This design was run with modified .lib files in place of the original ASAP7 PDK's. Gate delays, capacitances and power were changed (see the excerpt below), so these are not the results of the original ASAP7. The PDK's .lef, .gds and wire RC files are unchanged.

==> src/rtl/noc_packetizer_if.sv <==
// Injection-side bus for noc_packetizer: packet command, payload stream and the flit link
// toward the node receive port. slave = packetizer, master = its surroundings.
interface noc_packetizer_if #(
    parameter int unsigned FLIT_W  = 32,
    parameter int unsigned COORD_W = 1,
    parameter int unsigned LEN_W   = 8
);
    logic               cmd_valid;
    logic               cmd_ready;
    logic [COORD_W-1:0] cmd_dst_x;
    logic [COORD_W-1:0] cmd_dst_y;
    logic [LEN_W-1:0]   cmd_len;
    logic               data_valid;
    logic               data_ready;
    logic [FLIT_W-1:0]  data_in;
    logic               out_valid;
    logic               out_ready;
    logic [FLIT_W-1:0]  out_flit;
    logic               out_is_header;
    logic               out_is_tail;

    modport master (
        output cmd_valid, cmd_dst_x, cmd_dst_y, cmd_len, data_valid, data_in, out_ready,
        input  cmd_ready, data_ready, out_valid, out_flit, out_is_header, out_is_tail
    );

    modport slave (
        input  cmd_valid, cmd_dst_x, cmd_dst_y, cmd_len, data_valid, data_in, out_ready,
        output cmd_ready, data_ready, out_valid, out_flit, out_is_header, out_is_tail
    );
endinterface

==> src/rtl/noc_packetizer.sv <==
// NoC injection stage: turns (dst, len) commands plus payload words into header/body flits.
// Optional NOC_PKT_CRC_EN appends an XOR-of-body flit as the packet tail.
module noc_packetizer #(
    parameter int unsigned FLIT_W  = 32,
    parameter int unsigned COORD_W = 1,
    parameter int unsigned LEN_W   = 8,
    parameter int unsigned SRC_X   = 0,
    parameter int unsigned SRC_Y   = 0
) (
    input  logic            noc_clk,
    input  logic            noc_rst_n,
    noc_packetizer_if.slave link,
    output logic            busy,
    output logic [15:0]     pkt_count
);

`ifdef NOC_PKT_CRC_EN
    typedef enum logic [1:0] {IDLE, BODY, CRC} state_e;
`else
    typedef enum logic [1:0] {IDLE, BODY} state_e;
`endif

    state_e             state_q, state_d;
    logic               out_valid_q, out_valid_d;
    logic [FLIT_W-1:0]  out_flit_q, out_flit_d;
    logic               out_hdr_q, out_hdr_d;
    logic               out_tail_q, out_tail_d;
    logic [LEN_W-1:0]   rem_q, rem_d;
    logic [15:0]        cnt_q, cnt_d;
    logic               run_q;
`ifdef NOC_PKT_CRC_EN
    logic [FLIT_W-1:0]  crc_q, crc_d;
`endif

    logic               free_c;
    logic               cmd_ready_c;
    logic               data_ready_c;
    logic [FLIT_W-1:0]  hdr_c;

    // Header: dst_x, dst_y, src_x, src_y from the MSB down, length in the low bits.
    always_comb begin
        hdr_c = '0;
        hdr_c[FLIT_W-1 -: COORD_W]           = link.cmd_dst_x;
        hdr_c[FLIT_W-1-COORD_W -: COORD_W]   = link.cmd_dst_y;
        hdr_c[FLIT_W-1-2*COORD_W -: COORD_W] = COORD_W'(SRC_X);
        hdr_c[FLIT_W-1-3*COORD_W -: COORD_W] = COORD_W'(SRC_Y);
        hdr_c[LEN_W-1:0]                     = link.cmd_len;
    end

    // Next-state and output-register load logic.
    always_comb begin
        state_d      = state_q;
        out_valid_d  = out_valid_q;
        out_flit_d   = out_flit_q;
        out_hdr_d    = out_hdr_q;
        out_tail_d   = out_tail_q;
        rem_d        = rem_q;
        cnt_d        = cnt_q;
`ifdef NOC_PKT_CRC_EN
        crc_d        = crc_q;
`endif
        cmd_ready_c  = 1'b0;
        data_ready_c = 1'b0;
        free_c       = !out_valid_q || link.out_ready;

        if (out_valid_q && link.out_ready) begin
            out_valid_d = 1'b0;
            if (out_tail_q) begin
                cnt_d = cnt_q + 16'd1;
            end
        end

        case (state_q)
            IDLE: begin
                // run_q keeps cmd_ready low until the first edge after reset release
                cmd_ready_c = run_q && free_c;
                if (cmd_ready_c && link.cmd_valid) begin
                    out_valid_d = 1'b1;
                    out_flit_d  = hdr_c;
                    out_hdr_d   = 1'b1;
                    rem_d       = link.cmd_len;
`ifdef NOC_PKT_CRC_EN
                    crc_d       = '0;
                    out_tail_d  = 1'b0;
                    state_d     = (link.cmd_len == LEN_W'(0)) ? CRC : BODY;
`else
                    out_tail_d  = (link.cmd_len == LEN_W'(0));
                    state_d     = (link.cmd_len == LEN_W'(0)) ? IDLE : BODY;
`endif
                end
            end
            BODY: begin
                data_ready_c = free_c;
                if (data_ready_c && link.data_valid) begin
                    out_valid_d = 1'b1;
                    out_flit_d  = link.data_in;
                    out_hdr_d   = 1'b0;
                    rem_d       = rem_q - LEN_W'(1);
`ifdef NOC_PKT_CRC_EN
                    crc_d       = crc_q ^ link.data_in;
                    out_tail_d  = 1'b0;
                    if (rem_q == LEN_W'(1)) begin
                        state_d = CRC;
                    end
`else
                    out_tail_d  = (rem_q == LEN_W'(1));
                    if (rem_q == LEN_W'(1)) begin
                        state_d = IDLE;
                    end
`endif
                end
            end
`ifdef NOC_PKT_CRC_EN
            CRC: begin
                if (free_c) begin
                    out_valid_d = 1'b1;
                    out_flit_d  = crc_q;
                    out_hdr_d   = 1'b0;
                    out_tail_d  = 1'b1;
                    state_d     = IDLE;
                end
            end
`endif
            default: begin
                state_d = IDLE;
            end
        endcase
    end

    always_ff @(posedge noc_clk or negedge noc_rst_n) begin
        if (!noc_rst_n) begin
            state_q     <= IDLE;
            out_valid_q <= 1'b0;
            out_flit_q  <= '0;
            out_hdr_q   <= 1'b0;
            out_tail_q  <= 1'b0;
            rem_q       <= '0;
            cnt_q       <= '0;
            run_q       <= 1'b0;
`ifdef NOC_PKT_CRC_EN
            crc_q       <= '0;
`endif
        end else begin
            state_q     <= state_d;
            out_valid_q <= out_valid_d;
            out_flit_q  <= out_flit_d;
            out_hdr_q   <= out_hdr_d;
            out_tail_q  <= out_tail_d;
            rem_q       <= rem_d;
            cnt_q       <= cnt_d;
            run_q       <= 1'b1;
`ifdef NOC_PKT_CRC_EN
            crc_q       <= crc_d;
`endif
        end
    end

    assign link.cmd_ready     = cmd_ready_c;
    assign link.data_ready    = data_ready_c;
    assign link.out_valid     = out_valid_q;
    assign link.out_flit      = out_flit_q;
    assign link.out_is_header = out_hdr_q;
    assign link.out_is_tail   = out_tail_q;
    assign busy               = (state_q != IDLE) || out_valid_q;
    assign pkt_count          = cnt_q;

endmodule

==> src/flat_wrapper.sv <==
// flat-port wrapper written by rule: the top's interface ports become plain ports
module noc_packetizer_flat 
#(
    parameter int unsigned FLIT_W  = 32,
    parameter int unsigned COORD_W = 1,
    parameter int unsigned LEN_W   = 8,
    parameter int unsigned SRC_X   = 0,
    parameter int unsigned SRC_Y   = 0
)
  (noc_clk, noc_rst_n, busy, pkt_count, link_cmd_valid, link_cmd_dst_x, link_cmd_dst_y, link_cmd_len, link_data_valid, link_data_in, link_out_ready, link_cmd_ready, link_data_ready, link_out_valid, link_out_flit, link_out_is_header, link_out_is_tail);
  noc_packetizer_if #(.FLIT_W(FLIT_W), .COORD_W(COORD_W), .LEN_W(LEN_W)) link_i ();
  input  logic noc_clk;
  input  logic noc_rst_n;
  output logic busy;
  output logic [15:0] pkt_count;
  input wire logic [$bits(link_i.cmd_valid)-1:0] link_cmd_valid;
  input wire logic [$bits(link_i.cmd_dst_x)-1:0] link_cmd_dst_x;
  input wire logic [$bits(link_i.cmd_dst_y)-1:0] link_cmd_dst_y;
  input wire logic [$bits(link_i.cmd_len)-1:0] link_cmd_len;
  input wire logic [$bits(link_i.data_valid)-1:0] link_data_valid;
  input wire logic [$bits(link_i.data_in)-1:0] link_data_in;
  input wire logic [$bits(link_i.out_ready)-1:0] link_out_ready;
  output wire logic [$bits(link_i.cmd_ready)-1:0] link_cmd_ready;
  output wire logic [$bits(link_i.data_ready)-1:0] link_data_ready;
  output wire logic [$bits(link_i.out_valid)-1:0] link_out_valid;
  output wire logic [$bits(link_i.out_flit)-1:0] link_out_flit;
  output wire logic [$bits(link_i.out_is_header)-1:0] link_out_is_header;
  output wire logic [$bits(link_i.out_is_tail)-1:0] link_out_is_tail;
  assign link_i.cmd_valid = link_cmd_valid;
  assign link_i.cmd_dst_x = link_cmd_dst_x;
  assign link_i.cmd_dst_y = link_cmd_dst_y;
  assign link_i.cmd_len = link_cmd_len;
  assign link_i.data_valid = link_data_valid;
  assign link_i.data_in = link_data_in;
  assign link_i.out_ready = link_out_ready;
  assign link_cmd_ready = link_i.cmd_ready;
  assign link_data_ready = link_i.data_ready;
  assign link_out_valid = link_i.out_valid;
  assign link_out_flit = link_i.out_flit;
  assign link_out_is_header = link_i.out_is_header;
  assign link_out_is_tail = link_i.out_is_tail;
  noc_packetizer #(.FLIT_W(FLIT_W), .COORD_W(COORD_W), .LEN_W(LEN_W), .SRC_X(SRC_X), .SRC_Y(SRC_Y)) u_core (.noc_clk(noc_clk), .noc_rst_n(noc_rst_n), .link(link_i), .busy(busy), .pkt_count(pkt_count));
endmodule
==> config.mk <==
export PLATFORM = asap7
export DESIGN_NAME = noc_packetizer_flat
export DESIGN_NICKNAME = d
export VERILOG_FILES = /design/src/rtl/noc_packetizer_if.sv /design/src/rtl/noc_packetizer.sv /design/src/flat_wrapper.sv
export SDC_FILE = /design/constraint.sdc
export NUM_CORES = 1
export LEC_CHECK = 0
export BUFFER_PORTS_ARGS = -buffer_cell BUFx2_ASAP7_75t_R
export CORE_ASPECT_RATIO = 0.7
export CORE_MARGIN = 1
export CORE_UTILIZATION = 40
export CORNER = TC
export DETAILED_ROUTE_END_ITERATION = 8
export GPL_TIMING_DRIVEN = 1
export PLACE_DENSITY = 0.74
export SETUP_SLACK_MARGIN = 40.0
export SYNTH_ARGS = -nofsm -noshare
export SYNTH_HDL_FRONTEND = slang
export SYNTH_SLANG_ARGS = --single-unit
export TC_NLDM_LIB_FILES = /design/modified/asap7sc7p5t_AO_RVT_TT_nldm_211120.lib /design/modified/asap7sc7p5t_INVBUF_RVT_TT_nldm_220122.lib /design/modified/asap7sc7p5t_OA_RVT_TT_nldm_211120.lib /design/modified/asap7sc7p5t_SIMPLE_RVT_TT_nldm_211120.lib /design/modified/asap7sc7p5t_SEQ_RVT_TT_nldm_220123.lib
==> constraint.sdc <==
# times in ps, capacitances in fF
create_clock -name noc_clk -period 630 [get_ports noc_clk]
set_clock_uncertainty 10 [all_clocks]
set_input_delay 94.5 -clock noc_clk [delete_from_list [all_inputs] [get_ports noc_clk]]
set_output_delay 94.5 -clock noc_clk [all_outputs]
set_load 1 [all_outputs]
==> asap7_excerpts/config.mk <==
# Excerpt of asap7/config.mk
# The design's config.mk overrides what is set with ?=.
export DONT_USE_CELLS          = *x1p*_ASAP7* *xp*_ASAP7*
export DONT_USE_CELLS          += SDF* ICG*
export IO_PLACER_H             ?= M4
export IO_PLACER_V             ?= M5
export PLACE_DENSITY ?= 0.60
export MIN_ROUTING_LAYER       ?= M2
export MIN_CLK_ROUTING_LAYER   ?= M4
export MAX_ROUTING_LAYER       ?= M7
==> asap7_excerpts/tech.lef <==
# Excerpt of asap7/lef/asap7_tech_1x_201209.lef
LAYER M1
  TYPE ROUTING ;
  DIRECTION VERTICAL ;
  PITCH 0.036 ;
  WIDTH 0.018 ;
END M1
LAYER M2
  TYPE ROUTING ;
  DIRECTION HORIZONTAL ;
  WIDTH 0.018 ;
  PITCH 0.045 0.036 ;
END M2
LAYER M3
  TYPE ROUTING ;
  DIRECTION VERTICAL ;
  PITCH 0.036 ;
  WIDTH 0.018 ;
END M3
LAYER M4
  TYPE ROUTING ;
  DIRECTION HORIZONTAL ;
  PITCH 0.048 ;
  WIDTH 0.024 ;
END M4
LAYER M5
  TYPE ROUTING ;
  DIRECTION VERTICAL ;
  PITCH 0.048 ;
  WIDTH 0.024 ;
END M5
LAYER M6
  TYPE ROUTING ;
  DIRECTION HORIZONTAL ;
  PITCH 0.064 ;
  WIDTH 0.032 ;
END M6
LAYER M7
  TYPE ROUTING ;
  DIRECTION VERTICAL ;
  PITCH 0.064 ;
  WIDTH 0.032 ;
  TYPE ROUTING ;
  DIRECTION VERTICAL ;
END M7
# Excerpt of asap7/lef/asap7sc7p5t_28_R_1x_220121a.lef
SITE asap7sc7p5t
  CLASS CORE ;
  SIZE 0.054 BY 0.270 ;
END asap7sc7p5t
==> asap7_excerpts/setRC.tcl <==
# Excerpt of asap7/setRC.tcl
# kohm/um and fF/um, for estimates until the routed wires are extracted.
set_layer_rc -layer M2 -resistance 4.62311E-02 -capacitance 1.84542E-01
set_layer_rc -layer M3 -resistance 3.63251E-02 -capacitance 1.53955E-01
set_layer_rc -layer M4 -resistance 2.03083E-02 -capacitance 1.89434E-01
set_layer_rc -layer M5 -resistance 1.93005E-02 -capacitance 1.71593E-01
set_layer_rc -layer M6 -resistance 1.18619E-02 -capacitance 1.76146E-01
set_layer_rc -layer M7 -resistance 1.25311E-02 -capacitance 1.47030E-01
set_wire_rc -signal -resistance 3.23151E-02 -capacitance 1.73323E-01
set_wire_rc -clock -resistance 5.13971E-02 -capacitance 1.44549E-01
==> asap7_excerpts/modified/cells.lib <==
/* modified .lib (not the original values) */
/* An excerpt, not the whole library; the values are the modified ones that the flow read. Cells:
   for some kinds of gate, the type with the most total area after synthesis of the first run. Some
   cells of the worst setup path after layout of the first run are included. Some of that path's
   arcs have their delay table, with only the index points near the path's slews and loads. Where
   several tables fit an arc's edges, the slowest sets its delay; tables that set no delay on this
   path are left out. The other tables are samples, cut to their first index points. Units and
   nominal conditions, the same in each file, are given once. Other cells, attributes and tables are
   omitted. */
/* /design/modified/asap7sc7p5t_AO_RVT_TT_nldm_211120.lib (modified) */
library (asap7sc7p5t_AO_RVT_TT_nldm_211120) {
  delay_model : table_lookup;
  capacitive_load_unit (1,ff);
  leakage_power_unit : "1pW";
  time_unit : "1ps";
  voltage_unit : "1V";
  nom_voltage : 0.7;
  lu_table_template (delay_template_7x7_x1) {
    variable_1 : input_net_transition;
    variable_2 : total_output_net_capacitance;
  }
  power_lut_template (power_template_7x7_x1) {
    variable_1 : input_transition_time;
    variable_2 : total_output_net_capacitance;
  }
  cell (AO21x1_ASAP7_75t_R) {
    area : 0.08748;
    leakage_power () {
      value : 137.106;
    }
    pin (Y) {
      direction : output;
      function : "(A1 * A2) + (B)";
      max_capacitance : 46.08;
      timing () {
        related_pin : "B";
        timing_sense : positive_unate;
        timing_type : combinational;
        when : "(!A1 * A2)";
        cell_rise (delay_template_7x7_x1) {
          index_1 ("40, 80");
          index_2 ("2.88, 5.76, 11.52");
          values ( \
            "36.1451, 49.2765, 75.2178", \
            "42.6098, 55.7573, 81.834" \
          );
        }
      }
      internal_power () {
        related_pin : "B";
        when : "(!A1 * !A2)";
        rise_power (power_template_7x7_x1) {
          index_1 ("5, 10");
          index_2 ("0.72, 1.44");
          values ( \
            "0.104104, 0.10828", \
            "0.0998194, 0.103759" \
          );
        }
      }
    }
    pin (A1) {
      direction : input;
      capacitance : 0.4337;
    }
    pin (A2) {
      direction : input;
      capacitance : 0.444616;
    }
    pin (B) {
      direction : input;
      capacitance : 0.445175;
    }
  }
}
/* /design/modified/asap7sc7p5t_INVBUF_RVT_TT_nldm_220122.lib (modified) */
library (asap7sc7p5t_INVBUF_RVT_TT_nldm_211120) {
  lu_table_template (delay_template_7x7_x1) {
    variable_1 : input_net_transition;
    variable_2 : total_output_net_capacitance;
  }
  power_lut_template (power_template_7x7_x1) {
    variable_1 : input_transition_time;
    variable_2 : total_output_net_capacitance;
  }
  cell (BUFx2_ASAP7_75t_R) {
    area : 0.0729;
    leakage_power () {
      value : 121.419;
    }
    pin (Y) {
      direction : output;
      function : "A";
      max_capacitance : 92.16;
    }
    pin (A) {
      direction : input;
      capacitance : 0.577021;
    }
  }
  cell (BUFx6f_ASAP7_75t_R) {
    area : 0.1458;
    pin (Y) {
      direction : output;
      function : "A";
      max_capacitance : 184.32;
      timing () {
        related_pin : "A";
        timing_sense : positive_unate;
        timing_type : combinational;
        cell_fall (delay_template_7x7_x1) {
          index_1 ("80, 160, 320");
          index_2 ("23.04, 46.08");
          values ( \
            "81.032, 102.273", \
            "101.222, 122.587", \
            "129.243, 151.25" \
          );
        }
      }
    }
    pin (A) {
      direction : input;
      capacitance : 1.2991;
    }
  }
  cell (INVx1_ASAP7_75t_R) {
    area : 0.04374;
    leakage_power () {
      value : 49.624;
    }
    pin (Y) {
      direction : output;
      function : "!A";
      max_capacitance : 46.08;
      timing () {
        related_pin : "A";
        timing_sense : negative_unate;
        timing_type : combinational;
        cell_rise (delay_template_7x7_x1) {
          index_1 ("5, 10");
          index_2 ("0.72, 1.44, 2.88");
          values ( \
            "10.4989, 14.9587, 23.6748", \
            "13.223, 17.6562, 26.3156" \
          );
        }
      }
      internal_power () {
        related_pin : "A";
        rise_power (power_template_7x7_x1) {
          index_1 ("5, 10, 20");
          index_2 ("0.72, 1.44");
          values ( \
            "0.0875347, 0.089825", \
            "0.0836906, 0.0858514", \
            "0.0823428, 0.0837086" \
          );
        }
      }
    }
    pin (A) {
      direction : input;
      capacitance : 0.495942;
    }
  }
}
/* /design/modified/asap7sc7p5t_OA_RVT_TT_nldm_211120.lib (modified) */
library (asap7sc7p5t_OA_RVT_TT_nldm_211120) {
  lu_table_template (delay_template_7x7_x1) {
    variable_1 : input_net_transition;
    variable_2 : total_output_net_capacitance;
  }
  cell (OA21x2_ASAP7_75t_R) {
    area : 0.10206;
    leakage_power () {
      value : 184.935;
    }
    pin (Y) {
      direction : output;
      function : "(A1 * B) + (A2 * B)";
      max_capacitance : 92.16;
      timing () {
        related_pin : "A1";
        timing_sense : positive_unate;
        timing_type : combinational;
        cell_rise (delay_template_7x7_x1) {
          index_1 ("5, 10, 20");
          index_2 ("1.44, 2.88, 5.76");
          values ( \
            "28.3971, 33.3621, 41.9797", \
            "30.4447, 35.4063, 44.0132", \
            "34.9013, 39.7876, 48.4097" \
          );
        }
      }
    }
    pin (A1) {
      direction : input;
      capacitance : 0.399372;
    }
    pin (A2) {
      direction : input;
      capacitance : 0.421122;
    }
    pin (B) {
      direction : input;
      capacitance : 0.412311;
    }
  }
}
/* /design/modified/asap7sc7p5t_SIMPLE_RVT_TT_nldm_211120.lib (modified) */
library (asap7sc7p5t_SIMPLE_RVT_TT_nldm_211120) {
  lu_table_template (delay_template_7x7_x1) {
    variable_1 : input_net_transition;
    variable_2 : total_output_net_capacitance;
  }
  cell (AND3x1_ASAP7_75t_R) {
    area : 0.08748;
    leakage_power () {
      value : 72.5472;
    }
    pin (Y) {
      direction : output;
      function : "(A * B * C)";
      max_capacitance : 46.08;
      timing () {
        related_pin : "A";
        timing_sense : positive_unate;
        timing_type : combinational;
        cell_rise (delay_template_7x7_x1) {
          index_1 ("5, 10");
          index_2 ("0.72, 1.44, 2.88");
          values ( \
            "27.598, 32.3639, 40.5143", \
            "29.2307, 34.0562, 42.113" \
          );
        }
      }
    }
    pin (A) {
      direction : input;
      capacitance : 0.572062;
    }
    pin (B) {
      direction : input;
      capacitance : 0.536425;
    }
    pin (C) {
      direction : input;
      capacitance : 0.535721;
    }
  }
  cell (NAND2x1_ASAP7_75t_R) {
    area : 0.08748;
    leakage_power () {
      value : 121.343;
    }
    pin (Y) {
      direction : output;
      function : "(!A) + (!B)";
      max_capacitance : 46.08;
      timing () {
        related_pin : "A";
        timing_sense : negative_unate;
        timing_type : combinational;
        cell_rise (delay_template_7x7_x1) {
          index_1 ("5, 10, 20");
          index_2 ("0.72, 1.44, 2.88");
          values ( \
            "15.0468, 19.3449, 27.7281", \
            "17.5341, 21.9733, 30.3285", \
            "22.8385, 27.194, 35.6527" \
          );
        }
      }
    }
    pin (A) {
      direction : input;
      capacitance : 0.831754;
    }
    pin (B) {
      direction : input;
      capacitance : 0.831878;
    }
  }
  cell (NOR2x1_ASAP7_75t_R) {
    area : 0.08748;
    leakage_power () {
      value : 68.1121;
    }
    pin (Y) {
      direction : output;
      function : "(!A * !B)";
      max_capacitance : 46.08;
    }
    pin (A) {
      direction : input;
      capacitance : 0.941278;
    }
    pin (B) {
      direction : input;
      capacitance : 0.956149;
    }
  }
  cell (NOR2x2_ASAP7_75t_R) {
    area : 0.1458;
    pin (Y) {
      direction : output;
      function : "(!A * !B)";
      max_capacitance : 92.16;
      timing () {
        related_pin : "B";
        timing_sense : negative_unate;
        timing_type : combinational;
        cell_fall (delay_template_7x7_x1) {
          index_1 ("80, 160");
          index_2 ("2.88, 5.76, 11.52");
          values ( \
            "51.7657, 69.8619, 96.7969", \
            "69.4026, 94.0379, 131.067" \
          );
        }
      }
    }
    pin (A) {
      direction : input;
      capacitance : 1.81494;
    }
    pin (B) {
      direction : input;
      capacitance : 1.92778;
    }
  }
  cell (OR3x1_ASAP7_75t_R) {
    area : 0.08748;
    leakage_power () {
      value : 95.8229;
    }
    pin (Y) {
      direction : output;
      function : "(A) + (B) + (C)";
      max_capacitance : 46.08;
      timing () {
        related_pin : "A";
        timing_sense : positive_unate;
        timing_type : combinational;
        cell_rise (delay_template_7x7_x1) {
          index_1 ("5, 10");
          index_2 ("0.72, 1.44");
          values ( \
            "14.236, 17.5105", \
            "16.029, 19.2973" \
          );
        }
      }
    }
    pin (A) {
      direction : input;
      capacitance : 0.627;
    }
    pin (B) {
      direction : input;
      capacitance : 0.586246;
    }
    pin (C) {
      direction : input;
      capacitance : 0.586549;
    }
  }
  cell (TIEHIx1_ASAP7_75t_R) {
    area : 0.04374;
    leakage_power () {
      value : 0.824223;
    }
    pin (H) {
      direction : output;
      function : "1";
    }
  }
  cell (XNOR2x2_ASAP7_75t_R) {
    area : 0.16038;
    leakage_power () {
      value : 286.21;
    }
    pin (Y) {
      direction : output;
      function : "(A * B) + (!A * !B)";
      max_capacitance : 92.16;
      timing () {
        related_pin : "A";
        timing_sense : positive_unate;
        timing_type : combinational;
        when : "B";
        cell_rise (delay_template_7x7_x1) {
          index_1 ("5, 10");
          index_2 ("1.44, 2.88, 5.76");
          values ( \
            "39.7725, 46.4847, 58.0116", \
            "41.8695, 48.5808, 60.1101" \
          );
        }
      }
    }
    pin (A) {
      direction : input;
      capacitance : 0.953202;
    }
    pin (B) {
      direction : input;
      capacitance : 0.921541;
    }
  }
}
/* /design/modified/asap7sc7p5t_SEQ_RVT_TT_nldm_220123.lib (modified) */
library (asap7sc7p5t_SEQ_RVT_TT_nldm_220123) {
  lu_table_template (delay_template_7x7) {
    variable_1 : input_net_transition;
    variable_2 : total_output_net_capacitance;
  }
  power_lut_template (passive_power_template_7x1) {
    variable_1 : input_transition_time;
  }
  cell (DFFASRHQNx1_ASAP7_75t_R) {
    area : 0.37908;
    leakage_power () {
      value : 354.923;
    }
    pin (QN) {
      direction : output;
      function : "IQN";
      max_capacitance : 46.08;
      timing () {
        related_pin : "CLK";
        timing_sense : non_unate;
        timing_type : rising_edge;
        cell_fall (delay_template_7x7) {
          index_1 ("20, 40");
          index_2 ("1.44, 2.88, 5.76");
          values ( \
            "104.94, 120.028, 142.325", \
            "114.344, 129.437, 151.74" \
          );
        }
      }
    }
    pin (CLK) {
      direction : input;
      capacitance : 0.388835;
      internal_power () {
        when : "(!D * !RESETN * !SETN * !QN)";
        rise_power (passive_power_template_7x1) {
          index_1 ("5, 10");
          values ( \
            "0.208271, 0.206004" \
          );
        }
      }
    }
    pin (D) {
      direction : input;
      capacitance : 0.47181;
    }
    pin (RESETN) {
      direction : input;
      capacitance : 0.621424;
    }
    pin (SETN) {
      direction : input;
      capacitance : 0.906738;
    }
    ff (IQN,IQNN) {
      clear : "!SETN";
      clocked_on : "CLK";
      next_state : "!D";
      preset : "!RESETN";
    }
  }
}
The following results are with the modified .lib, not the original.
### Use of the excerpt's cells after synthesis of the first run

Instances and area
* DFFASRHQNx1: count 61, area of all instances 23.124 sq um
* AO21x1: count 41, area of all instances 3.587 sq um
* INVx1: count 59, area of all instances 2.581 sq um
* AND3x1: count 27, area of all instances 2.362 sq um
* BUFx2: count 27, area of all instances 1.968 sq um
* OR3x1: count 16, area of all instances 1.400 sq um
* XNOR2x2: count 8, area of all instances 1.283 sq um
* NOR2x1: count 14, area of all instances 1.225 sq um
* OA21x2: count 9, area of all instances 0.919 sq um
* NAND2x1: count 4, area of all instances 0.350 sq um
* NOR2x2: count 1, area of all instances 0.146 sq um
* TIEHIx1: count 1, area of all instances 0.044 sq um
* types not in the excerpt (13): count 62, area of all instances 6.692 sq um
* total: count 330, area of all instances 45.679 sq um

### Worst setup path after layout of the first run, arc by arc

Loads are pin plus wire capacitance. Wire resistance can move a delay away from a plain table lookup.

* path kind: register to register
* launch clock arrival: 107.8 ps

Arc by arc
* DFFASRHQNx1: timing arc CLK->QN, edge in and out rise->fall, input wire delay 0.0 ps, input slew 31.9 ps, load capacitance 3.80 fF, arc delay 132.4 ps
* NOR2x1: timing arc A->Y, edge in and out fall->rise, input wire delay 0.6 ps, input slew 75.6 ps, load capacitance 1.92 fF, arc delay 55.7 ps
* AO21x1: timing arc B->Y, edge in and out rise->rise, input wire delay 0.2 ps, input slew 61.8 ps, load capacitance 9.54 fF, arc delay 69.0 ps
* NOR2x2: timing arc B->Y, edge in and out rise->fall, input wire delay 1.4 ps, input slew 104.7 ps, load capacitance 8.08 fF, arc delay 88.9 ps
* BUFx6f: timing arc A->Y, edge in and out fall->fall, input wire delay 0.7 ps, input slew 116.9 ps, load capacitance 25.37 fF, arc delay 90.3 ps
* NOR2x1: timing arc B->Y, edge in and out fall->rise, input wire delay 3.2 ps, input slew 64.6 ps, load capacitance 0.56 fF, arc delay 33.5 ps
* AO221x1: timing arc C->Y, edge in and out rise->rise, input wire delay 0.1 ps, input slew 41.2 ps, load capacitance 0.76 fF, arc delay 32.9 ps

* data arrival time: 616.9 ps
* data required time: 699.6 ps
* setup slack: 82.6 ps

The following results are with the modified .lib, not the original.
==> summary.txt, run 1 <==
Layout
  – Reg area: 23.1 sq um
  – Inserted Diodes: 0
  – Area of the multi-input gates: 17.6 sq um
  – Area grow syn2layout: 27.4%
  – Ratio of cells with drive above 1 in the final layout: 36.1%
  – Layout net count: around 540
  – Fillers: 568

STA
  – Final period util: 86.9%
  – Setup ws final: a little over 80 ps
  – Worst Tran Pin Value: 190 ps
  – Final TNS setup: 0 ps
  – Rel. slew slack: 40.6%
  – # setup viols final: 0
  – Unrepaired setup endpoints after global routing: no
  – Fmax: 1830 MHz
  – Fin Hold WS: between 7 and 8 ps
  – Hold Fails Final Rpt: 0
  – Max-slew violations: 0
  – Crit path time final: 547 ps

Placed design
  – # port buffers: 100
  – Dpl ws: ~90 ps
  – Dpl hpwl: 770 um
  – Final RePlAce weighted congestion: between 0.6 and 0.7

Worst setup path
  – Crit path capture type: flip-flop
  – CP Launch Type: flip-flop
  – Crit Path Category: flip-flop to flip-flop
  – CP max-delay cell: DFFASRHQNx1
  – CP most frequent cell: NOR2x1
  – Worst r2r dst: u_core.rem_q[2]$_DFFE_PN0P_
  – R2r startpoint: u_core.link.out_valid$_DFF_PN0_
  – Data required time at the worst endpoint: 700 ps
  – Crit-path max FO: 36
  – CP Data Arrival Time: slightly above 600 ps
  – R2R setup slack: 83 ps
  – FF-to-FF path depth: 6
  – CP cell instances: NOR2x1 -> AO21x1 -> NOR2x2 -> BUFx6f -> NOR2x1 -> AO221x1
  – Worst stage delay on the critical path: 132 ps

Synthesis
  – Sequential share of the synthesized area: 50.6%
  – Syn_area_per_cell: 0.138 sq um
  – Synth cell types: 25
  – Prevailing post-synth register cell: DFFASRHQNx1
  – Synth Warn #: 1
  – Syn Std Cell Area: ~46 sq um
  – FFs w/ async S/R, synth: between 90% and 100%
  – Synth Instances: 330
  – Synth Register Bits: 61

Power and ir drop
  – Power consumption: 0.265 mW
  – Seq pwr share: a little over two fifths
  – Switching power: 0.0928 mW
  – Static leakage: 39.4 nW
  – Pwr dens: roughly 4500 nW/um^2
  – VDD IR-drop max: around 1.2 mV
  – Clock power frac: 27.8%
  – Net Sw Frac: 35.1%
  – Combinational power share: 30.6%
  – Internal: 0.172 mW

Route
  – DRT iter0 DRCs: 103
  – Residual DRC: 0
  – M4 WL: 126 um
  – Final WL: 1000 um
  – DRT Pass-1 Iters: 4
  – M3 wire length: 452 um
  – Via density per instance: 6.28
  – Antenna viol nets, final: 0
  – DR vias: about 3.5k
  – M2 Routed Length: around 360 um
  – Drt wl/cell: 1.80 um

Die
  – Starting Density: between 40 and 50%
  – Die height: 10.9 um
  – Core area: around 110 sq um
  – Die ar.: 162 sq um
  – Number of I/O pins: 101
  – Die X: 14.8 um
  – Row Count: 32

Global routing
  – Vias in the first global route: roughly 3.3k
  – M4 Use GR: about 3.9%
  – First-pass GRT wire length: 1590 um
  – M2 Track Usage GR: 16.9%
  – Largest net degree at the start of global routing: 44
  – Total track usage: 7.65%
  – M3 Track Usage GR: between 10 and 15%
  – GRT Residual Overflow: 0
  – GRT busiest layer: M2

Clocking
  – Clock root cell: BUFx4
  – PostCTS Resize Cnt: 0
  – Number of buffers created by CTS: 9
  – Worst skew pair latency: 109 ps
  – Clk sinks: 61
  – Postcts setup bufs: 0
  – Clock tree buffer depth: 2
  – Worst-path clk slew: approximately 34 ps
  – H-tree levels: 3
  – CTS tree: built

Worst hold path
  – Hold path start: link_data_in[18]
  – Hold Crit Class: input port to flip-flop
  – Hold Path End: u_core.link.out_flit[18]$_DFFE_PN0P_
  – Hold path depth: 3

Outcome
  – Outcome: completed

Flow run
  – Max-Cap Viols: 0
## final cells by class
cell class | instances | share of cell area, %
flip-flops and latches | 61 | 39.7
multi-input cells | 178 | 30.3
repair buffers | 117 | 14.9
tie cells | 62 | 4.66
inverters | 59 | 4.46
well taps | 64 | 3.21
clock buffers | 12 | 2.18
clock inverters | 4 | 0.576
## synthesized netlist by cell type, drive strengths merged, types with 5 or more instances
cell	instances	area share, %
DFFASRHQN	61	51
INV	59	5.6
AO21	41	7.9
BUF	31	5.1
AND3	27	5.2
AND2	20	3.8
OR3	16	3.1
NOR2	15	3.0
XNOR2	11	4.0
OA21	9	2.0
AO221	6	1.9
OAI21	6	1.5
OR4	5	1.1
## layout by cell type, fill, tap and decap left out, types with 5 or more instances in the layout
| cell | n |
|---|---|
| BUFx2 | 112 |
| TIEHIx1 | 62 |
| DFFASRHQNx1 | 61 |
| INVx1 | 58 |
| AO21x1 | 41 |
| AND3x1 | 27 |
| AND2x2 | 20 |
| OR3x1 | 16 |
| NOR2x1 | 14 |
| OA21x2 | 9 |
| BUFx4 | 9 |
| XNOR2x2 | 8 |
| OAI21x1 | 6 |
| AO221x1 | 6 |
| OR4x1 | 5 |
## worst max-delay path by stage
| stage | from | to | slack [ps] | cells past startpoint |
|---|---|---|---|---|
| 2_1_floorplan | u_core.link.out_valid$_DFF_PN0_ | u_core.link.out_valid$_DFF_PN0_ | 191 | 6 |
| 3_5_place_dp | u_core.link.out_valid$_DFF_PN0_ | u_core.rem_q[2]$_DFFE_PN0P_ | 89 | 6 |
| 6_report | u_core.link.out_valid$_DFF_PN0_ | u_core.rem_q[2]$_DFFE_PN0P_ | 83 | 6 |
| 5_1_grt | u_core.link.out_valid$_DFF_PN0_ | u_core.rem_q[6]$_DFFE_PN0P_ | 59 | 6 |
| 3_3_place_gp | u_core.link.out_valid$_DFF_PN0_ | u_core.rem_q[1]$_DFFE_PN0P_ | 110 | 6 |
| 4_1_cts | u_core.state_q[0]$_DFFE_PN0P_ | link_data_ready | 83 | 4 |
## sequential cells by signal, indices dropped and copies added, names as in the netlist
name / count
u_core.rem_q: 8
u_core.run_q: 1
u_core.link.out_flit: 32
u_core.link.out_is_tail: 1
u_core.link.out_is_header: 1
u_core.state_q: 1
u_core.link.out_valid: 1
u_core.pkt_count: 16
## power by group through the flow
stage / clock network (mW) / logic [mW] / registers [mW]
2_1_floorplan: 0 / 0.0536 / 0.110
6_report: 0.0736 / 0.0809 / 0.110
3_3_place_gp: 0 / 0.0787 / 0.112
3_5_place_dp: 0 / 0.0797 / 0.113
4_1_cts: 0.0747 / 0.0805 / 0.110
5_1_grt: 0.0779 / 0.0857 / 0.111
## stage by stage
stage	cells	util [%]	instance area, sq um
CTS	546	52.1	57.4
global route	557	52.8	58.2
detailed placement	528	50.5	55.6
global placement	528	50.5	55.6
finish	557	52.8	58.2
floorplan	391	-	48.3
## worst max-delay path, delay by kind of cell, from the launching register on
kind            cells  cell delay (ps)
simple gates        3              178
flops               1              132
compound gates      2              102
buf+inv             1               90
## cells by family (layout without fill, tap and decap cells)
logic type | Yosys count | in the layout | share of synthesized area [%]
buffers and inverters | 90 | 192 | 10.7
other | 1 | 62 | 0.0958
xor gates and xnor gates | 11 | 11 | 3.96
and+or+nand+nor | 97 | 97 | 19.2
AOI/OAI and AO/OA | 70 | 70 | 15.4
DFF | 61 | 61 | 50.6
## what timing repair did
action                     CTS  global route
hold buffers                 2            11
setup endpoints to repair    0             0
hold endpoints to repair    43            11
## metal layers
| layer | vias up | part of all wire [%] |
|---|---|---|
| M7 | - | 0 |
| M1 | 1311 | - |
| M6 | 0 | 0 |
| M4 | 73 | 13 |
| M2 | 1856 | 36 |
| M3 | 254 | 45 |
| M5 | 2 | 6.4 |
(Power assumes the default switching activity.)
==> inputs of run 2 (changes only) <==
--- a/config.mk
+++ b/config.mk
@@ -12,7 +12,7 @@
 export CORNER = TC
 export DETAILED_ROUTE_END_ITERATION = 8
 export GPL_TIMING_DRIVEN = 1
-export PLACE_DENSITY = 0.74
+export PLACE_DENSITY = 0.76
 export SETUP_SLACK_MARGIN = 40.0
 export SYNTH_ARGS = -nofsm -noshare
 export SYNTH_HDL_FRONTEND = slang
==> constraint.sdc (replaced) <==
# times in ps, capacitances in fF
create_clock -name noc_clk -period 440 [get_ports noc_clk]
set_clock_uncertainty 10 [all_clocks]
set_input_delay 66 -clock noc_clk [delete_from_list [all_inputs] [get_ports noc_clk]]
set_output_delay 66 -clock noc_clk [all_outputs]
set_load 1 [all_outputs]
The following results are with the modified .lib, not the original.
==> summary.txt, run 2 (synthesis results as in run 1) <==
Global routing
  – First-pass GRT wire length: 1740 um (was 1590 um)
  – M3 Track Usage GR: 15.5% (was 13.9%)
  – Total track usage: 8.52% (was 7.65%)
  – Vias in the first global route: 3617 (was 3349)
  – M4 Use GR: 3.82% (was 3.89%)
  – Largest net degree at the start of global routing: 57 (was 44)
  – M2 Track Usage GR: 19.4% (was 16.9%)
  – GRT Residual Overflow: 0 (unchanged)
  – GRT busiest layer: M2 (unchanged)

STA
  – Final period util: 105% (was 86.9%)
  – Unrepaired setup endpoints after global routing: yes (was no)
  – Hold Fails Final Rpt: 0 (unchanged)
  – Setup ws final: -23.3 ps (was 82.6 ps)
  – # setup viols final: 36 (was 0)
  – Worst Tran Pin Value: 252 ps (was 190 ps)
  – Fin Hold WS: 6.45 ps (was 7.04 ps)
  – Fmax: 2160 MHz (was 1830 MHz)
  – Max-slew violations: 0 (unchanged)
  – Crit path time final: 463 ps (was 547 ps)
  – Rel. slew slack: 21.1% (was 40.6%)

Worst setup path
  – CP cell instances: BUFx3 -> BUFx3 -> AO21x2 -> NOR2x2 -> BUFx6f -> AND3x1 -> AO21x1 (was NOR2x1 -> AO21x1 -> NOR2x2 -> BUFx6f -> NOR2x1 -> AO221x1)
  – R2r startpoint: u_core.state_q[0]$_DFFE_PN0P_ (was u_core.link.out_valid$_DFF_PN0_)
  – CP most frequent cell: BUFx3 (was NOR2x1)
  – Crit Path Category: flip-flop to flip-flop (unchanged)
  – CP max-delay cell: DFFASRHQNx1 (unchanged)
  – Worst path depth: 7 (was 6)
  – CP startpoint: u_core.state_q[0]$_DFFE_PN0P_ (was u_core.link.out_valid$_DFF_PN0_)
  – Crit path capture type: flip-flop (unchanged)
  – Data required time at the worst endpoint: 510 ps (was 700 ps)
  – Family with the most delay on the worst path: buffers and inverters (was simple AND/OR/NAND/NOR gates)
  – CP Data Arrival Time: 534 ps (was 617 ps)
  – CP Launch Type: flip-flop (unchanged)
  – R2R setup slack: -23 ps (was 83 ps)
  – FF-to-FF path depth: 7 (was 6)
  – Crit-path max FO: 8 (was 36)
  – Worst r2r dst: u_core.link.out_flit[9]$_DFFE_PN0P_ (was u_core.rem_q[2]$_DFFE_PN0P_)
  – Worst stage delay on the critical path: 122 ps (was 132 ps)
  – Crit path buf inv count: 3 (was 1)

Die
  – Die ar.: 162 sq um (unchanged)
  – Number of I/O pins: 101 (unchanged)
  – Die height: 10.9 um (unchanged)
  – Starting Density: 41.5% (unchanged)
  – Core area: 110 sq um (unchanged)
  – Die X: 14.8 um (unchanged)
  – Row Count: 32 (unchanged)

Layout
  – Commonest non-fill, non-tap cell in the layout: BUFx2 (unchanged)
  – Reg area: 23.1 sq um (unchanged)
  – Area of the multi-input gates: 18.2 sq um (was 17.6 sq um)
  – Fillers: 566 (was 568)
  – Inserted Diodes: 0 (unchanged)
  – Max FFs per register: 32 (unchanged)
  – Area grow syn2layout: 41.7% (was 27.4%)
  – Cell area after layout: 64.7 sq um (was 58.2 sq um)
  – Commonest cells after routing, fill and taps aside: 129 x BUFx2, 62 x TIEHIx1, 61 x DFFASRHQNx1, 54 x INVx1, 40 x AO21x1 (was 112 x BUFx2, 62 x TIEHIx1, 61 x DFFASRHQNx1, 58 x INVx1, 41 x AO21x1)
  – Ratio of cells with drive above 1 in the final layout: 44.6% (was 36.1%)
  – Layout net count: 594 (was 535)

Placed design
  – # port buffers: 100 (unchanged)
  – Final RePlAce weighted congestion: 0.612 (was 0.602)
  – Dpl cell area: 56.3 sq um (was 55.6 sq um)
  – Dpl hpwl: 776 um (was 770 um)
  – Dpl ws: 0.456 ps (was 88.6 ps)

Power and ir drop
  – Static leakage: 48.5 nW (was 39.4 nW)
  – VDD IR-drop max: 2.17 mV (was 1.20 mV)
  – Pwr dens: 6400 nW/um^2 (was 4550 nW/um^2)
  – Power consumption: 0.414 mW (was 0.265 mW)

Clocking
  – Worst-path clk slew: 30 ps (was 34 ps)
  – Number of buffers created by CTS: 9 (unchanged)
  – Clock tree buffer depth: 2 (unchanged)
  – H-tree levels: 3 (unchanged)
  – CTS tree: built (unchanged)
  – Clk sinks: 61 (unchanged)
  – Worst skew pair latency: 108 ps (was 109 ps)
  – Clock root cell: BUFx4 (unchanged)

Route
  – Final WL: 1120 um (was 1000 um)
  – Via density per instance: 6.30 (was 6.28)
  – M2 Routed Length: 391 um (was 361 um)
  – DRT iter0 DRCs: 116 (was 103)
  – M4 WL: 152 um (was 126 um)
  – Residual DRC: 0 (unchanged)
  – M3 wire length: 513 um (was 452 um)
  – DRT Pass-1 Iters: 4 (unchanged)
  – Drt wl/cell: 1.81 um (was 1.80 um)
  – DR vias: 3878 (was 3496)
  – Antenna viol nets, final: 0 (unchanged)

Outcome
  – Outcome: finished, violations left (was completed)
  – Failing checks: setup timing

Worst hold path
  – Hold path start: link_cmd_len[0] (was link_data_in[18])
  – Hold Path End: u_core.rem_q[0]$_DFFE_PN0P_ (was u_core.link.out_flit[18]$_DFFE_PN0P_)
  – Hold Crit Class: input port to flip-flop (unchanged)
  – Hold path depth: 4 (was 3)

Flow run
  – Max-Cap Viols: 0 (unchanged)
## run 2: stage by stage
step	util [%]	TNS (ps)	std cells
after floorplan	-	0	391
after global placement	51.2	0	536
after detailed placement	51.2	0	536
after CTS	56.9	-425	602
after global routing	58.8	-897	616
final	58.8	-601	616
## run 2: how the worst max path moves through the flow
stage,slack [ps],endpoint
final,-23,u_core.link.out_flit[9]$_DFFE_PN0P_
after global routing,-35,busy
after CTS,-19,link_cmd_ready
after detailed placement,0.5,u_core.rem_q[7]$_DFFE_PN0P_
after global placement,7,u_core.rem_q[7]$_DFFE_PN0P_
after floorplan,18,u_core.rem_q[3]$_DFFE_PN0P_
## run 2: timing repair
action                     in CTS  in global routing
pin swaps                       5                 13
setup buffers                  12                 11
hold endpoints to repair       86                  1
setup endpoints to repair      56                 61
hold buffers                   34                  1
cloned                          4                  2
resized for setup              27                 27
## run 2: layer usage
layer	share of wire, %	up-vias
M6	0	0
M2	35	2068
M7	0	-
M4	14	70
M5	5.5	0
M1	-	1430
M3	46	310
## run 2: where the power goes
group	total (mW)	leakage (nW)	internal, mW	switching, mW
clock network	0.103	1.59	0.0503	0.0525
logic	0.158	33.4	0.0873	0.0703
registers	0.154	13.6	0.137	0.0171
total	0.414	48.5	0.274	0.140
## run 2: area by class of cell
cell class                      instances  share of cell area, %
Clock buffer                           13                   2.14
Clock inverter                          3                  0.270
Inverter                               59                   4.26
Multi-Input combinational cell        179                   28.2
Sequential cell                        61                   35.7
Tap cell                               64                   2.88
Tie cell                               62                   4.19
Timing Repair Buffer                  175                   22.4
## run 2: tightest hold or removal path: stages
cell	delay (ps)
BUFx2	27
NAND2x1	18
OA211x2	34
AOI21x1	9
==> inputs of run 3 (changes only) <==
--- a/config.mk
+++ b/config.mk
@@ -13,7 +13,6 @@
 export DETAILED_ROUTE_END_ITERATION = 8
 export GPL_TIMING_DRIVEN = 1
 export PLACE_DENSITY = 0.76
-export SETUP_SLACK_MARGIN = 40.0
 export SYNTH_ARGS = -nofsm -noshare
 export SYNTH_HDL_FRONTEND = slang
 export SYNTH_SLANG_ARGS = --single-unit
The following results are with the modified .lib, not the original.
==> summary.txt, run 3 (synthesis results as in run 1) <==
Worst setup path
  – Data required time at the worst endpoint: 364 ps (was 510 ps)
  – R2R setup slack: -9 ps (was -23 ps)
  – Crit path capture type: output pin (was flip-flop)
  – FF-to-FF path depth: 6 (was 7)
  – Crit-path max FO: 5 (was 8)
  – Worst r2r dst: u_core.link.out_flit[19]$_DFFE_PN0P_ (was u_core.link.out_flit[9]$_DFFE_PN0P_)
  – CP Launch Type: flip-flop (unchanged)
  – R2r startpoint: u_core.link.out_valid$_DFF_PN0_ (was u_core.state_q[0]$_DFFE_PN0P_)
  – CP Data Arrival Time: 375 ps (was 534 ps)
  – Crit Path Category: flip-flop to output pin (was flip-flop to flip-flop)

Route
  – Antenna viol nets, final: 0 (unchanged)
  – Final WL: 1060 um (was 1120 um)
  – DRT Pass-1 Iters: 4 (unchanged)
  – Residual DRC: 0 (unchanged)
  – Via density per instance: 6.28 (was 6.30)
  – Drt wl/cell: 1.79 um (was 1.81 um)
  – DR vias: 3715 (was 3878)
  – DRT iter0 DRCs: 103 (was 116)

Outcome
  – Outcome: finished, violations left (unchanged)
  – Failing checks: setup timing (unchanged)

Worst hold path
  – Hold Path End: u_core.rem_q[3]$_DFFE_PN0P_ (was u_core.rem_q[0]$_DFFE_PN0P_)
  – Hold Crit Class: input port to flip-flop (unchanged)
  – Hold path depth: 3 (was 4)
  – Hold path start: link_cmd_len[3] (was link_cmd_len[0])

Power and ir drop
  – Switching power: 0.134 mW (was 0.140 mW)
  – Static leakage: 44.5 nW (was 48.5 nW)
  – Net Sw Frac: 34.6% (was 33.8%)
  – VDD IR-drop max: 1.38 mV (was 2.17 mV)
  – Seq pwr share: 40.4% (was 37.1%)
  – Combinational power share: 32.6% (was 38.1%)
  – Internal: 0.254 mW (was 0.274 mW)
  – Pwr dens: 6280 nW/um^2 (was 6400 nW/um^2)
  – Clock power frac: 26.9% (was 24.8%)

STA
  – Worst Tran Pin Value: 268 ps (was 252 ps)
  – Crit path time final: 451 ps (was 463 ps)
  – # setup viols final: 23 (was 36)
  – Hold Fails Final Rpt: 0 (unchanged)
  – Fmax: 2220 MHz (was 2160 MHz)
  – Final period util: 103% (was 105%)
  – Max-slew violations: 0 (unchanged)
  – Setup ws final: -11.1 ps (was -23.3 ps)
  – Rel. slew slack: 16.4% (was 21.1%)
  – Unrepaired setup endpoints after global routing: yes (unchanged)

Global routing
  – First-pass GRT wire length: 1640 um (was 1740 um)
  – Total track usage: 7.97% (was 8.52%)
  – GRT Residual Overflow: 0 (unchanged)
  – Largest net degree at the start of global routing: 62 (was 57)
  – Vias in the first global route: 3421 (was 3617)

Placed design
  – Dpl hpwl: 788 um (was 776 um)
  – DP Cell Count: 537 (was 536)
  – Final RePlAce weighted congestion: 0.600 (was 0.612)
  – # port buffers: 100 (unchanged)

Clocking
  – Clock root cell: BUFx4 (unchanged)
  – Worst-path clk slew: 31 ps (was 30 ps)
  – CTS tree: built (unchanged)
  – Worst skew pair latency: 107 ps (was 108 ps)
  – Clock tree buffer depth: 2 (unchanged)
  – H-tree levels: 3 (unchanged)
  – Number of buffers created by CTS: 9 (unchanged)
  – Clk sinks: 61 (unchanged)

Die
  – Die ar.: 162 sq um (unchanged)
  – Die height: 10.9 um (unchanged)
  – Core area: 110 sq um (unchanged)
  – Number of I/O pins: 101 (unchanged)
  – Row Count: 32 (unchanged)
  – Die X: 14.8 um (unchanged)
  – Starting Density: 41.5% (unchanged)

Layout
  – Ratio of cells with drive above 1 in the final layout: 40.5% (was 44.6%)
  – Final core occ: 56.0% (was 58.8%)
  – Max FFs per register: 32 (unchanged)
  – Area grow syn2layout: 35.1% (was 41.7%)
  – Layout net count: 571 (was 594)
  – Commonest cells after routing, fill and taps aside: 131 x BUFx2, 62 x TIEHIx1, 61 x DFFASRHQNx1, 59 x INVx1, 41 x AO21x1 (was 129 x BUFx2, 62 x TIEHIx1, 61 x DFFASRHQNx1, 54 x INVx1, 40 x AO21x1)
  – Commonest non-fill, non-tap cell in the layout: BUFx2 (unchanged)
  – Final Non-Filler Cells: 592 (was 616)
  – Inserted Diodes: 0 (unchanged)

Flow run
  – Max-Cap Viols: 0 (unchanged)
run 3: how the worst max path moves through the flow:
stage	start	endpoint	slack [ps]	cells past startpoint
floorplan	u_core.link.out_valid$_DFF_PN0_	u_core.link.out_valid$_DFF_PN0_	0.8	6
global placement	u_core.link.out_valid$_DFF_PN0_	u_core.rem_q[7]$_DFFE_PN0P_	7	6
detailed placement	u_core.link.out_valid$_DFF_PN0_	u_core.rem_q[7]$_DFFE_PN0P_	-0.2	6
CTS	u_core.state_q[0]$_DFFE_PN0P_	link_cmd_ready	-13	3
global route	u_core.state_q[0]$_DFFE_PN0P_	link_cmd_ready	-20	3
finish	u_core.state_q[0]$_DFFE_PN0P_	link_cmd_ready	-11	3
run 3: routing by layer:
layer,vias to the layer above,wire [um],GRT usage [%]
M1,1383,-,-
M2,1947,370,18.3
M3,305,483,14.4
M4,80,144,3.62
M5,0,61,3.22
M6,0,0,0
M7,-,0,0
run 3: repair_timing:
item	CTS	global route
gates resized for setup	11	2
endpoints found under the hold margin	91	2
setup buffers	4	1
hold buffers	33	2
endpoints found under the setup margin	4	25
pin swaps	3	3
run 3: worst max-delay path: stages, from the launching register on:
cell         delay, ps
DFFASRHQNx1        132
BUFx3               67
AND3x4              40
BUFx6f              30
run 3: cell type report:
class	instances	area (sq um)
clock buffer	13	1.39
multi-input combinational	178	17.9
timing repair buffer	153	11.9
inverter	59	2.60
fill	580	48.4
tap	64	1.87
clock inverter	2	0.146
tie	62	2.71
sequential	61	23.1
run 3: through the flow:
stage	setup slack, ps	total power, mW	hold WS, ps	instance area [sq um]	setup TNS, ps
floorplan	0.836	0.235	20.9	48.3	0
global placement	6.74	0.278	78.8	56.6	0
finish	-11.1	0.388	6.55	61.7	-120
global route	-20.3	0.403	1.66	61.7	-349
CTS	-12.6	0.388	0.330	61.4	-27.5
detailed placement	-0.180	0.280	81.9	56.6	-0.180
run 3: power by group through the flow:
stage	logic [mW]	clock network, mW	registers, mW
2_1_floorplan	0.0767	0	0.158
3_3_place_gp	0.119	0	0.159
3_5_place_dp	0.120	0	0.160
4_1_cts	0.127	0.105	0.156
5_1_grt	0.134	0.111	0.159
6_report	0.127	0.104	0.157
